--- config.mk ---
export PLATFORM = asap7
export DESIGN_NAME = filter_stream_feeder
export DESIGN_NICKNAME = d
export VERILOG_FILES = /design/src/rtl/filter_stream_feeder.sv
export SDC_FILE = /design/constraint.sdc
export NUM_CORES = 1
export LEC_CHECK = 0
export BUFFER_PORTS_ARGS = -buffer_cell BUFx2_ASAP7_75t_R
export CAP_MARGIN = 20
export CORE_MARGIN = 1
export CORE_UTILIZATION = 53
export CORNER = BC
export CTS_CLUSTER_SIZE = 14
export DETAILED_ROUTE_END_ITERATION = 8
export PLACE_DENSITY = 0.89
export SYNTH_ARGS = -nofsm -noshare
export SYNTH_HDL_FRONTEND = slang
export SYNTH_SLANG_ARGS = --single-unit
export TNS_END_PERCENT = 50
--- constraint.sdc ---
# times in ps, capacitances in fF
create_clock -name clk_i -period 375 [get_ports clk_i]
set_clock_uncertainty 5 [all_clocks]
set_input_delay 37.5 -clock clk_i [delete_from_list [all_inputs] [get_ports clk_i]]
set_output_delay 37.5 -clock clk_i [all_outputs]
set_load 10 [all_outputs]
--- src/rtl/filter_stream_feeder.sv ---
// Reads LEN words from memory and streams them into the trimmed-sum filter, then returns its result.
// Optional FEEDER_ALIGN_CHECK_EN: a misaligned base aborts the op with done+err instead of reading.
module filter_stream_feeder #(
  parameter int unsigned MAX_OUTST = 4,
  parameter int unsigned LEN_W     = 16
) (
  input  logic             clk_i,
  input  logic             reset_i,
  input  logic             start_i,
  input  logic [31:0]      base_addr_i,
  input  logic [LEN_W-1:0] len_i,
  input  logic             stall_i,
  output logic             busy_o,
  output logic             done_o,
  output logic [31:0]      result_o,
  output logic             err_o,
  output logic             req_o,
  output logic [31:0]      addr_o,
  input  logic             addr_ok_i,
  input  logic             data_ok_i,
  input  logic [31:0]      rdata_i,
  output logic             filt_flush_o,
  output logic             filt_valid_o,
  output logic [31:0]      filt_data_o,
  input  logic [31:0]      filt_result_i
);

  localparam int unsigned PTR_W = (MAX_OUTST > 1) ? $clog2(MAX_OUTST) : 1;
  localparam int unsigned CNT_W = PTR_W + 1;

  typedef enum logic [1:0] {S_IDLE, S_FLUSH, S_RUN, S_CAPTURE} state_e;

  state_e             state_q, state_d;
  logic [31:0]        base_q, base_d;
  logic [LEN_W-1:0]   len_q, len_d;
  logic [LEN_W-1:0]   issued_q, issued_d;
  logic [LEN_W-1:0]   received_q, received_d;
  logic [LEN_W-1:0]   pushed_q, pushed_d;
  logic [PTR_W-1:0]   wr_ptr_q, wr_ptr_d;
  logic [PTR_W-1:0]   rd_ptr_q, rd_ptr_d;
  logic [CNT_W-1:0]   count_q, count_d;
  logic [31:0]        mem_q [MAX_OUTST];
  logic [31:0]        mem_d [MAX_OUTST];
  logic [31:0]        result_q, result_d;
  logic               done_q, done_d;
  logic               err_q, err_d;
  logic               abort_q, abort_d;

  logic [LEN_W-1:0]   outstanding_c;
  logic               in_run_c, req_c, accept_c, push_c, pop_c;

  always_ff @(posedge clk_i) begin
    if (reset_i) begin
      state_q    <= S_IDLE;
      base_q     <= '0;
      len_q      <= '0;
      issued_q   <= '0;
      received_q <= '0;
      pushed_q   <= '0;
      wr_ptr_q   <= '0;
      rd_ptr_q   <= '0;
      count_q    <= '0;
      result_q   <= '0;
      done_q     <= 1'b0;
      err_q      <= 1'b0;
      abort_q    <= 1'b0;
      for (int i = 0; i < int'(MAX_OUTST); i++) mem_q[i] <= '0;
    end else begin
      state_q    <= state_d;
      base_q     <= base_d;
      len_q      <= len_d;
      issued_q   <= issued_d;
      received_q <= received_d;
      pushed_q   <= pushed_d;
      wr_ptr_q   <= wr_ptr_d;
      rd_ptr_q   <= rd_ptr_d;
      count_q    <= count_d;
      result_q   <= result_d;
      done_q     <= done_d;
      err_q      <= err_d;
      abort_q    <= abort_d;
      mem_q      <= mem_d;
    end
  end

  always_comb begin
    state_d    = state_q;
    base_d     = base_q;
    len_d      = len_q;
    issued_d   = issued_q;
    received_d = received_q;
    pushed_d   = pushed_q;
    wr_ptr_d   = wr_ptr_q;
    rd_ptr_d   = rd_ptr_q;
    result_d   = result_q;
    abort_d    = abort_q;
    mem_d      = mem_q;
    done_d     = 1'b0;
    err_d      = 1'b0;

    // Requests in flight plus buffered words never exceed the FIFO depth.
    outstanding_c = issued_q - received_q;
    in_run_c      = (state_q == S_RUN);
    req_c         = in_run_c && (issued_q < len_q) &&
                    ((outstanding_c + LEN_W'(count_q)) < LEN_W'(MAX_OUTST));
    accept_c      = req_c && addr_ok_i;
    push_c        = in_run_c && data_ok_i && (outstanding_c != '0);
    pop_c         = in_run_c && (count_q != '0) && !stall_i;

    if (accept_c) issued_d = issued_q + LEN_W'(1);
    if (push_c) begin
      mem_d[wr_ptr_q] = rdata_i;
      wr_ptr_d        = wr_ptr_q + PTR_W'(1);
      received_d      = received_q + LEN_W'(1);
    end
    if (pop_c) begin
      rd_ptr_d = rd_ptr_q + PTR_W'(1);
      pushed_d = pushed_q + LEN_W'(1);
    end
    count_d = count_q + CNT_W'(push_c) - CNT_W'(pop_c);

    case (state_q)
      S_IDLE: begin
        if (start_i) begin
          base_d     = base_addr_i & 32'hFFFF_FFFC;
          len_d      = len_i;
          issued_d   = '0;
          received_d = '0;
          pushed_d   = '0;
          wr_ptr_d   = '0;
          rd_ptr_d   = '0;
          count_d    = '0;
          abort_d    = 1'b0;
`ifdef FEEDER_ALIGN_CHECK_EN
          if (base_addr_i[1:0] != 2'b00) begin
            abort_d = 1'b1;
            state_d = S_CAPTURE;
          end else begin
            state_d = S_FLUSH;
          end
`else
          state_d = S_FLUSH;
`endif
        end
      end
      S_FLUSH: state_d = (len_q == '0) ? S_CAPTURE : S_RUN;
      S_RUN: begin
        if (pop_c && (pushed_q == len_q - LEN_W'(1))) state_d = S_CAPTURE;
      end
      S_CAPTURE: begin
        // Filter sum has settled one cycle after the final sample.
        result_d = abort_q ? 32'd0 : filt_result_i;
        done_d   = 1'b1;
        err_d    = abort_q;
        abort_d  = 1'b0;
        state_d  = S_IDLE;
      end
      default: state_d = S_IDLE;
    endcase
  end

  assign busy_o       = (state_q != S_IDLE);
  assign done_o       = done_q;
  assign err_o        = err_q;
  assign result_o     = result_q;
  assign req_o        = req_c;
  assign addr_o       = base_q + (32'(issued_q) << 2);
  assign filt_flush_o = (state_q == S_FLUSH);
  assign filt_valid_o = pop_c;
  assign filt_data_o  = mem_q[rd_ptr_q];

  a_no_spurious_data: assert property (@(posedge clk_i) disable iff (reset_i)
    (data_ok_i && in_run_c) |-> (outstanding_c != '0));

endmodule

=== Word level (Yosys, flattened, before mapping) ===
Index checks and enable logic that the tools add are counted.

* Register bits after elaboration: 266
* Input bits: 118
* Output and inout bits: 102

* $add $sub $neg: 11
* Order comparisons: 5
* Eq/ne operators: 6
* Muxes and demuxes: 31
* Bitwise logic cells: 3
* Reduce and logical (&&, ||, !) cells: 20

{| class="wikitable"
|+ Operators by type and width
! operator !! count
|-
| $mux W16 || 9
|-
| $bwmux W128 || 1
|-
| $mux W32 || 4
|-
| $bmux W32 S2 || 1
|-
| $demux W32 S2 || 1
|-
| $add A16 B1 Y16 const B || 3
|-
| $add A32 B18 Y32 || 1
|-
| $add A16 B3 Y16 || 1
|-
| $eq A16 B16 Y1 || 1
|-
| $logic_not A16 Y1 || 1
|-
| $lt A16 B16 Y1 || 1
|-
| $lt A16 B3 Y1 const B || 1
|-
| $mux W2 || 8
|-
| $reduce_bool A16 Y1 || 1
|-
| $sub A16 B1 Y16 const B || 1
|-
| $sub A16 B16 Y16 || 1
|-
| $logic_and A1 B1 Y1 || 9
|-
| $pmux W2 S4 || 1
|-
| $ge A3 B3 Y1 const B || 2
|-
| $mux W3 || 2
|-
| $not A2 Y3 || 2
|-
| $reduce_and A2 Y1 || 3
|-
| $add A2 B1 Y2 const B || 2
|-
| $eq A2 B2 Y1 const B || 2
|-
| 14 further kinds || 17
|}

=== Logic depth before layout (Yosys ltp) ===
Gate-level depths: netlist of the first run.

* Depth in word-level cells: 8
* Mapped depth: 17
* Mapped depth without buffers: 15

=== Worst setup path after synthesis of the first run ===
No wires, ideal clock.

* Kind: reg-to-output
* From: register issued_q[1]
* To: output addr_o[29]
* Arrival: 389.8 ps
* Required time: 332.5 ps
* Setup slack: -57.4 ps
* Cell stages (with the launch flop): 17
* Path buffers: 1
* Cell sequence: DFFHQNx1 -> BUFx3 -> INVx1 -> FAx1 -> INVx1 -> FAx1 -> MAJx2 -> MAJx2 -> MAJx2 -> MAJx2 -> OA21x2 -> OA21x2 -> OA21x2 -> MAJx2 -> OR3x1 -> OR2x2 -> XOR2x2

* Word-level cells in the longest chain between the ends: 1

{| class="wikitable"
|+ RTL lines
! what !! RTL line !! RTL
|-
| start: declaration || 36 || <nowiki>logic [LEN_W-1:0] issued_q, issued_d;</nowiki>
|-
| start signal: assignment || 72 || <nowiki>issued_q <= issued_d;</nowiki>
|-
| $add A32 B18 Y32 || 167 || <nowiki>assign addr_o = base_q + (32'(issued_q) << 2);</nowiki>
|-
| end: declaration || 18 || <nowiki>output logic [31:0] addr_o,</nowiki>
|}

No other way between the ends.

=== Worst setup path after layout of the first run ===
* From: register issued_q[0]
* To: output addr_o[23]

The elaborated chain is that of the path after synthesis.

==> impl_metrics.json, run 1 <==
{
  "die_w_um": 22.3,
  "p_leak_uw": 0.202,
  "place_inst": 2030,
  "drc": 0,
  "htree_num_levels": 1,
  "grt_overflow_total": 0,
  "setup_viol": 163,
  "place_congestion": 0.589,
  "routed_wirelength_um": 5660,
  "ant_nets": 0,
  "irDropWorstVdd_mv": 3.26,
  "m4WireLength_um": 689,
  "final_cells": 2469,
  "wl_per_cell_um": 2.29,
  "cts_root_buffer": "BUFx4",
  "clock_latency_ps": 81,
  "async_reset_ff_frac": 0,
  "io-pin-count": 220,
  "final_nets": 2419,
  "cts_tree": "built",
  "syn_area_um2": 218,
  "rsz0062_at_grt": "yes",
  "max-slew-margin-rel": 0.405,
  "area_growth_pct": 26.8,
  "core_um2": 405,
  "dp_hpwl_um": 3340,
  "ys_dominant_reg_cell": "DFFHQNx1",
  "start_kind": "flip-flop",
  "end_kind": "primary output",
  "grt_max_degree": 89,
  "drtIter0Drc": 454,
  "status": "complete, but fails checks",
  "period_needed_ps": 487,
  "start_util": 0.539,
  "placed_cell_area_um2": 236,
  "path_max_fanout": 6,
  "via_per_inst": 7.60,
  "worstPathRequired_ps": 333,
  "rows": 74,
  "grt_first_pass_wirelength_um": 8510,
  "m3_length_um": 2920,
  "fp.dieArea_um2": 497,
  "hp-class": "input pin to flip-flop",
  "clock-sinks": 264,
  "violations": "negative setup slack",
  "cts_buffer_depth": 3,
  "ys_ff_latch": 264,
  "drt_pre_antenna_iters": 4,
  "vias": 18800,
  "synth-seq-area-share": 0.353,
  "track_usage": 0.127,
  "yosysUniqueCellTypes": 48,
  "die-height_um": 22.3,
  "drive_gt1_frac": 0.543,
  "slew_violations": 0,
  "fin_crit_sh": 1.30,
  "maxCapViolCount": 0,
  "tightest_slew_ps": 190,
  "pre_cts_ws_ps": -28.6,
  "clk_pin_slew_ps": 14,
  "port_buffers": 214,
  "finalSetupTns_ps": -2892,
  "finalPower_uw": 2680,
  "timing_worst_setup_path_type": "flip-flop to primary output",
  "finalHoldViolations": 0,
  "avgSynthCellArea_um2": 0.128,
  "cp.arrival_ps": 445,
  "clock.fmax_mhz": 2050,
  "first_global_vias": 17300,
  "cts_inserted_buffers": 31,
  "fin_area_um2": 277,
  "syn-instance-count": 1709,
  "p_per_area_nw_per_um2": 9700,
  "wl_m2_um": 1810,
  "setup_slack_ps": -112,
  "yosys_warnings": 1,
  "n_antenna_cell": 0
}
[layout by cell type, fill, tap and decap left out, drive strengths merged, types with 37 or more instances in the layout]
| cell | Yosys | routed |
|---|---|---|
| AO22 | 44 | 44 |
| OA211 | 230 | 230 |
| XOR2 | 37 | 37 |
| OR2 | 52 | 53 |
| DFFHQN | 264 | 264 |
| OR3 | 51 | 53 |
| AND3 | 52 | 52 |
| AND2 | 56 | 56 |
| INV | 170 | 173 |
| NAND2 | 227 | 227 |
| AO21 | 98 | 98 |
| BUF | 131 | 734 |
| XNOR2 | 64 | 64 |
| NOR2 | 53 | 53 |
[worst paths after layout]
check	slack, ps	cells after the start	end	from
setup / recovery	-112	16	addr_o[23]	issued_q[0]$_SDFF_PP0_
hold / removal	5	5	result_o[25]$_SDFFE_PP0P_	filt_result_i[25]
setup reg to reg	-25	16	issued_q[12]$_SDFF_PP0_	issued_q[0]$_SDFF_PP0_
hold reg to reg	47	2	pushed_q[2]$_SDFF_PP0_	pushed_q[2]$_SDFF_PP0_
[registers in the layout, summed over array words and instances, names as in the netlist]
name / flops
rd_ptr_q: 2
done_o: 1
base_q: 30
result_o: 32
len_q: 16
mem_q: 128
state_q: 2
issued_q: 16
count_q: 3
pushed_q: 16
wr_ptr_q: 2
received_q: 16
[power by group]
part	internal [uW]	switching [uW]
Clock	489	402
Combinational	318	310
Sequential	1120	44.7
[Yosys cell counts (all sizes together) (5+ instances only)]
master / n / area, um^2
AOI211: 5 / 0.875
OR2: 52 / 4.55
OR3: 51 / 4.48
OA211: 230 / 26.8
BUF: 131 / 10.9
XOR2: 37 / 5.93
NOR2: 53 / 4.64
NAND2: 227 / 19.9
AND3: 52 / 4.56
XNOR2: 64 / 10.3
AND4: 14 / 1.43
OAI21: 23 / 2.68
OR4: 23 / 2.36
DFFHQN: 264 / 77.0
AND2: 56 / 4.90
INV: 170 / 7.46
OR5: 11 / 1.28
AND5: 12 / 1.40
AO21: 98 / 8.60
MAJ: 22 / 2.89
AOI21: 12 / 1.40
OA21: 27 / 2.76
AO22: 44 / 5.79
[metrics by stage]
stage / util / hold slack [ps]
floorplan: - / 36.9
global placement: 0.584 / 38.0
detailed placement: 0.584 / 38.1
CTS: 0.671 / 0.0477
global route: 0.684 / 0.0245
finish: 0.684 / 4.75
[routing by layer]
metal | share of wire | global-route usage | up-vias
M1 | - | - | 7059
M2 | 0.32 | 0.267 | 9982
M3 | 0.52 | 0.277 | 1484
M4 | 0.12 | 0.0322 | 230
M5 | 0.041 | 0.0359 | 2
M6 | 0 | 0 | 2
M7 | 0.00088 | 0.00112 | -
[layout make-up]
class | instances | area, um^2
well taps | 148 | 4.32
inverters | 170 | 7.51
multi-input cells | 1147 | 125
tie cells | 3 | 0.131
fillers | 1615 | 128
clock inverters | 3 | 0.262
flip-flops and latches | 264 | 77.0
repair buffers | 680 | 55.0
clock buffers | 54 | 7.52
[worst max-delay path, stage by stage (launching register included)]
cell and delay, ps:
DFFHQNx1 44, NOR2x2 11, FAx1 17, INVx1 14, FAx1 18, MAJx2 24
MAJx2 21, MAJx2 20, MAJx2 20, OA21x2 19, OA21x2 20, OA21x2 20
MAJx2 27, OR2x2 21, OR3x1 22, XOR2x2 27, BUFx6f 16
[what timing repair did]
| item | CTS | global route |
|---|---|---|
| gates cloned | 0 | 17 |
| pin swaps | 21 | 33 |
| hold buffers | 338 | 9 |
| resized for setup | 74 | 40 |
| setup buffers | 6 | 14 |
| hold endpoints to repair | 216 | 9 |
| endpoints found under the setup margin | 138 | 187 |
[cells by family after synthesis]
family,after synthesis,synth area share
adders and majority gates,26,0.0170
and+or+nand+nor,559,0.233
buffers and inverters,301,0.0842
AOI/OAI and AO/OA,457,0.238
xor gates and xnor gates,101,0.0744
DFF,264,0.353
other,1,0.000201
No activity file was read; power rests on OpenSTA's default activity.
==> run 2: changes to the inputs <==
--- a/config.mk
+++ b/config.mk
@@ -5,6 +5,7 @@
 export SDC_FILE = /design/constraint.sdc
 export NUM_CORES = 1
 export LEC_CHECK = 0
+export ABC_AREA = 1
 export BUFFER_PORTS_ARGS = -buffer_cell BUFx2_ASAP7_75t_R
 export CAP_MARGIN = 20
 export CORE_MARGIN = 1
==> impl_metrics.json, run 2 <==
{
  "ant_nets": 0,
  "clock-sinks": 264,
  "grt_max_degree": 97,
  "seqPwrFrac": 0.374,
  "die_w_um": 22.3,
  "cp.buffers_inverters": 3,
  "track_usage": 0.134,
  "final_nets": 2518,
  "cp_slowest_cell": "DFFHQNx2",
  "reg2reg_slack_ps": -42,
  "placed_cell_area_um2": 244,
  "nFillCells": 1492,
  "maxCapViolCount": 0,
  "first_global_vias": 17700,
  "yosys-top-cells-area": "DFFHQNx1 35%, NAND2x1 9.4%, OA211x2 7.0%",
  "p_clk_frac": 0.268,
  "final_cell_mix": "590 x BUFx2, 259 x DFFHQNx1, 182 x NAND2x1",
  "avgSynthCellArea_um2": 0.127,
  "wl_per_cell_um": 2.23,
  "core_um2": 405,
  "start_kind": "flip-flop",
  "port_buffers": 214,
  "synth_compound_area_frac": 0.265,
  "cts_tree": "built",
  "cts_buffer_depth": 3,
  "rows": 74,
  "r2r_end": "mem_q[27]$_SDFFE_PP0P_",
  "grt_first_pass_wirelength_um": 8930,
  "p_int_uw": 2290,
  "dp_hpwl_um": 3410,
  "yosys.area.top_type": "DFFHQNx1",
  "setup_viol": 178,
  "n_antenna_cell": 0,
  "grt_overflow_total": 0,
  "max-slew-margin-rel": 0.407,
  "max_flop_register": "mem_q",
  "clock_latency_ps": 83,
  "htree_num_levels": 1,
  "cp.arrival_ps": 433,
  "drt_pre_antenna_iters": 4,
  "period_needed_ps": 476,
  "drc": 0,
  "setup_slack_ps": -101,
  "ys_ff_latch": 264,
  "cts_root_buffer": "BUFx4",
  "slew_violations": 0,
  "power_frac_comb": 0.359,
  "syn-instance-count": 1720,
  "pre_cts_ws_ps": -30.7,
  "yosys_warnings": 1,
  "cts_inserted_buffers": 30,
  "fp.dieArea_um2": 498,
  "clk_pin_slew_ps": 12,
  "switching_share": 0.324,
  "start_util": 0.541,
  "synth-seq-area-share": 0.352,
  "crit_start": "issued_q[0]$_SDFF_PP0_",
  "cpLargestDelayFamily": "compound AO/OA/AOI/OAI gates",
  "p_per_area_nw_per_um2": 11800,
  "cp_common_cell": "AO21x1",
  "fin_area_um2": 287,
  "p_leak_uw": 0.205,
  "die-height_um": 22.3,
  "status": "complete, but fails checks",
  "synth_comb_area_leader": "compound AO/OA/AOI/OAI gates",
  "drive_gt1_frac": 0.531,
  "place_congestion": 0.586,
  "end_kind": "primary output",
  "finalPower_uw": 3400,
  "routed_wirelength_um": 5730,
  "finalHoldViolations": 0,
  "hp-class": "input pin to flip-flop",
  "r2r_cells": 19,
  "synth_most_common_cell": "DFFHQNx1",
  "irDropWorstVdd_mv": 4.28,
  "yosysUniqueCellTypes": 43,
  "via_per_inst": 7.21,
  "largest_reg_flops": 128,
  "timing_worst_setup_path_type": "flip-flop to primary output",
  "area_growth_pct": 31.0,
  "path_max_fanout": 5,
  "worstPathCellList": "NOR2x1 -> FAx1 -> INVx1 -> FAx1 -> INVx1 -> AO221x1 -> OA21x2 -> AO21x1 -> AND2x2 -> AO21x1 -> AO21x1 -> AOI21x1 -> OAI21x1 -> NAND2x1 -> NOR3x1 -> XOR2x2 -> BUFx6f",
  "clock.fmax_mhz": 2100,
  "ys_dominant_reg_cell": "DFFHQNx1",
  "slowest_delay_ps": 46,
  "netlist_top_cells_count": "264 x DFFHQNx1, 234 x NAND2x1, 174 x AO21x1, 170 x INVx1, 132 x OA211x2",
  "vias": 18500,
  "crit_end": "addr_o[25]",
  "worstPathRequired_ps": 333,
  "rsz0062_at_grt": "yes",
  "drtIter0Drc": 372,
  "syn_area_um2": 219,
  "cp_num_cells": 17,
  "r2r_start": "issued_q[0]$_SDFF_PP0_",
  "fin_crit_sh": 1.27,
  "synth_top_area_share": 0.352,
  "synth-simple-area-share": 0.221,
  "synthAdderAreaFrac": 0.00673,
  "async_reset_ff_frac": 0,
  "synth-xor-area-share": 0.0745,
  "io-pin-count": 220,
  "violations": "negative setup slack",
  "tightest_slew_ps": 190,
  "p_switching_uw": 1100,
  "mostFrequentLayoutCell": "BUFx2"
}
[run 2: changes by cell type after synthesis, sizes merged, moves of 24 or more]
cell	previous run	this run
AO21	98	174
AOI21	12	58
BUF	131	107
NOR2	53	125
OA21	27	97
OA211	230	132
OR2	52	2
OR3	51	4
XNOR2	64	15
XOR2	37	86
[run 2: how the worst min path moves through the flow]
| stage | slack (ps) | depth (start not counted) | start | end |
|---|---|---|---|---|
| finish | 4 | 5 | filt_result_i[19] | result_o[19]$_SDFFE_PP0P_ |
| CTS | 0.3 | 5 | filt_result_i[19] | result_o[19]$_SDFFE_PP0P_ |
| floorplan | 34 | 1 | received_q[13]$_SDFF_PP0_ | received_q[13]$_SDFF_PP0_ |
| detailed placement | 35 | 1 | received_q[13]$_SDFF_PP0_ | received_q[13]$_SDFF_PP0_ |
| global route | 0.5 | 5 | base_addr_i[8] | base_q[8]$_SDFFE_PP0P_ |
| global placement | 35 | 1 | received_q[13]$_SDFF_PP0_ | received_q[13]$_SDFF_PP0_ |
[run 2: logic make-up after synthesis]
| group | count (synthesis) |
|---|---|
| AOI/OAI and AO/OA | 545 |
| adders and majority gates | 9 |
| and+or+nand+nor | 510 |
| buffers and inverters | 290 |
| xor gates and xnor gates | 101 |
| other | 1 |
| DFF | 264 |
[run 2: final cells by class]
class	instances	area [um^2]	area share
Multi-Input combinational cell	1165	128	0.448
Clock buffer	52	7.71	0.0269
Tap cell	148	4.32	0.0151
Sequential cell	264	77.1	0.269
Tie cell	3	0.131	0.000458
Timing Repair Buffer	749	60.4	0.211
Inverter	183	8.38	0.0292
Clock inverter	1	0.350	0.00122
[run 2: layer usage]
layer / wire length (um) / up-vias / global-route usage
M1: - / 7070 / -
M2: 1790 / 9890 / 0.275
M3: 3100 / 1347 / 0.307
M4: 637 / 196 / 0.0298
M5: 201 / 0 / 0.0337
M6: 0 / 0 / 0
M7: 0 / - / 0
[run 2: worst min-delay path: stages]
cell and delay [ps]:
BUFx2 11, BUFx2 12, BUFx2 12, AO22x1 13, BUFx2 13
[run 2: timing repair]
item | CTS | global route
hold endpoints to repair | 207 | 3
hold buffers | 386 | 3
setup buffers | 15 | 13
endpoints found under the setup margin | 176 | 179
gates resized for setup | 101 | 8
pin swaps | 30 | 24
cloned | 1 | 0
[run 2: power by group through the flow]
| stage | sequential [uW] | combinational [uW] | clock, uW |
|---|---|---|---|
| floorplan | 1290 | 843 | 0 |
| global placement | 1300 | 993 | 0 |
| detailed placement | 1300 | 1000 | 0 |
| CTS | 1270 | 1190 | 906 |
| global route | 1270 | 1250 | 944 |
| finish | 1270 | 1220 | 909 |
[run 2: stage by stage]
step	std cells	hold slack, ps	utilization	TNS [ps]
floorplan	1722	33.9	-	-523
finish	2565	4.47	0.709	-5107
detailed placement	2095	35.4	0.603	-2594
global route	2565	0.510	0.709	-6659
global placement	2095	35.1	0.603	-1924
CTS	2550	0.293	0.704	-2435
==> run 3: changes to the inputs <==
--- a/config.mk
+++ b/config.mk
@@ -6,14 +6,15 @@
 export NUM_CORES = 1
 export LEC_CHECK = 0
 export ABC_AREA = 1
-export BUFFER_PORTS_ARGS = -buffer_cell BUFx2_ASAP7_75t_R
+export BUFFER_PORTS_ARGS = -buffer_cell BUFx4_ASAP7_75t_R
 export CAP_MARGIN = 20
 export CORE_MARGIN = 1
 export CORE_UTILIZATION = 53
 export CORNER = BC
 export CTS_CLUSTER_SIZE = 14
 export DETAILED_ROUTE_END_ITERATION = 8
-export PLACE_DENSITY = 0.89
+export HOLD_SLACK_MARGIN = 15.0
+export PLACE_DENSITY_LB_ADDON = 0.08
 export SYNTH_ARGS = -nofsm -noshare
 export SYNTH_HDL_FRONTEND = slang
 export SYNTH_SLANG_ARGS = --single-unit
==> impl_metrics.json, run 3 (synthesis gave the netlist of run 2 again) <==
{
  "die_w_um": 22.3,
  "fin_crit_sh": 1.25,
  "rows": 74,
  "setup_viol": 180,
  "cp_slowest_cell": "DFFHQNx2",
  "htree_num_levels": 1,
  "clock_latency_ps": 79,
  "io-pin-count": 220,
  "cts_buffer_depth": 3,
  "start_kind": "flip-flop",
  "place_inst": 2098,
  "wl_per_cell_um": 2.12,
  "finalPower_uw": 3460,
  "hp-class": "input pin to flip-flop",
  "max_flop_register": "mem_q",
  "die-height_um": 22.3,
  "clock.fmax_mhz": 2130,
  "period_needed_ps": 469,
  "p_per_area_nw_per_um2": 11400,
  "status": "complete, but fails checks",
  "first_global_vias": 17400,
  "cts_root_buffer": "BUFx4",
  "finalSetupTns_ps": -4408,
  "clock-sinks": 264,
  "port_buffers": 214,
  "drc": 0,
  "drtIter0Drc": 368,
  "final_nets": 2644,
  "routed_wirelength_um": 5720,
  "path_max_fanout": 4,
  "fp.dieArea_um2": 498,
  "cp_common_cell": "AO21x1",
  "irDropWorstVdd_mv": 4.32,
  "slowest_delay_ps": 47,
  "mostFrequentLayoutCell": "BUFx2",
  "worstPathCellList": "NOR2x1 -> FAx1 -> INVx1 -> FAx1 -> INVx1 -> AO221x1 -> OA21x2 -> AO21x1 -> AND2x2 -> AO21x1 -> AO21x1 -> AOI21x1 -> OAI21x1 -> NAND2x1 -> NOR3x1 -> XOR2x2 -> BUFx6f",
  "vias": 18700,
  "final_cells": 2695,
  "r2r_start": "issued_q[0]$_SDFF_PP0_",
  "ant_nets": 0,
  "largest_reg_flops": 128,
  "drive_gt1_frac": 0.558,
  "crit_start": "issued_q[0]$_SDFF_PP0_",
  "max-slew-margin-rel": 0.344,
  "start_util": 0.541,
  "tightest_slew_ps": 210,
  "min-delay-start": "rdata_i[7]",
  "core_um2": 405,
  "area_growth_pct": 38.6,
  "final_cell_mix": "495 x BUFx2, 261 x DFFHQNx1, 193 x BUFx4",
  "cpLargestDelayFamily": "compound AO/OA/AOI/OAI gates",
  "cts_inserted_buffers": 31,
  "grt_first_pass_wirelength_um": 8790,
  "finalHoldViolations": 0,
  "p_leak_uw": 0.223,
  "grt_overflow_total": 0,
  "place_congestion": 0.570,
  "track_usage": 0.132,
  "clk_pin_slew_ps": 12,
  "cp.buffers_inverters": 3,
  "violations": "negative setup slack",
  "timing_worst_setup_path_type": "flip-flop to primary output",
  "rsz0062_at_grt": "yes",
  "cts_tree": "built",
  "drt_pre_antenna_iters": 4,
  "dp_hpwl_um": 3420,
  "end_kind": "primary output",
  "setup_slack_ps": -94.3,
  "slew_violations": 0,
  "pre_cts_ws_ps": -26.8,
  "n_antenna_cell": 0,
  "maxCapViolCount": 0,
  "worstPathRequired_ps": 333,
  "cp.arrival_ps": 427,
  "grt_max_degree": 113,
  "via_per_inst": 6.93
}
-- run 3: changes by cell type in the layout (fill, tap and decap cells not counted), sizes merged --
| cell | delta |
|---|---|
| BUF | +127 |
| CKINVDC | -1 |
| INV | +2 |
| NAND2 | +2 |
-- run 3: layout make-up --
class                           instances  area (um^2)
Tap cell                              148         4.32
Timing Repair Buffer                  872         76.2
Sequential cell                       264         77.0
Tie cell                                3        0.131
Clock buffer                           56         7.76
Clock inverter                          2        0.190
Inverter                              183         8.43
Fill cell                            1831          101
Multi-Input combinational cell       1167          129
-- run 3: power by group --
part / internal, uW / leakage [uW] / switching [uW]
combinational: 660 / 0.173 / 633
clock: 500 / 0.00647 / 401
sequential: 1200 / 0.0435 / 74.5
-- run 3: routing by layer --
layer | up-vias | routed length (um) | GRT usage | share of wire
M7 | - | 0 | 0 | 0
M6 | 0 | 0 | 0 | 0
M1 | 7328 | - | - | -
M5 | 0 | 148 | 0.0245 | 0.026
M2 | 10000 | 2050 | 0.301 | 0.36
M3 | 1166 | 2930 | 0.284 | 0.51
M4 | 166 | 586 | 0.0290 | 0.10
-- run 3: timing repair --
| item | 4_1_cts | 5_1_grt |
|---|---|---|
| endpoints found under the hold margin | 208 | 58 |
| pin swaps | 52 | 40 |
| endpoints found under the setup margin | 175 | 187 |
| resized for setup | 86 | 21 |
| cloned | 11 | 6 |
| hold buffers | 440 | 37 |
| setup buffers | 28 | 18 |
-- run 3: path summary, 6_finish.rpt --
path                          endpoint  slack, ps  depth (start not counted)
min             mem_q[39]$_SDFFE_PP0P_         20                          5
max                         addr_o[25]        -94                         17
max reg2reg     mem_q[36]$_SDFFE_PP0P_        -26                         20
min reg2reg  received_q[13]$_SDFF_PP0_         36                          1
-- run 3: per-stage QoR --
stage	hold slack [ps]	area (um^2)	utilization
3_3_place_gp	35.0	251	0.620
6_report	19.7	303	0.749
3_5_place_dp	35.3	251	0.620
2_1_floorplan	33.9	222	-
4_1_cts	5.11	297	0.734
5_1_grt	15.3	303	0.749
-- run 3: worst min-delay path, delay by kind of cell --
| family | cells | cell delay (ps) |
|---|---|---|
| buffers and inverters | 4 | 55 |
| AO/OA/AOI/OAI | 1 | 22 |
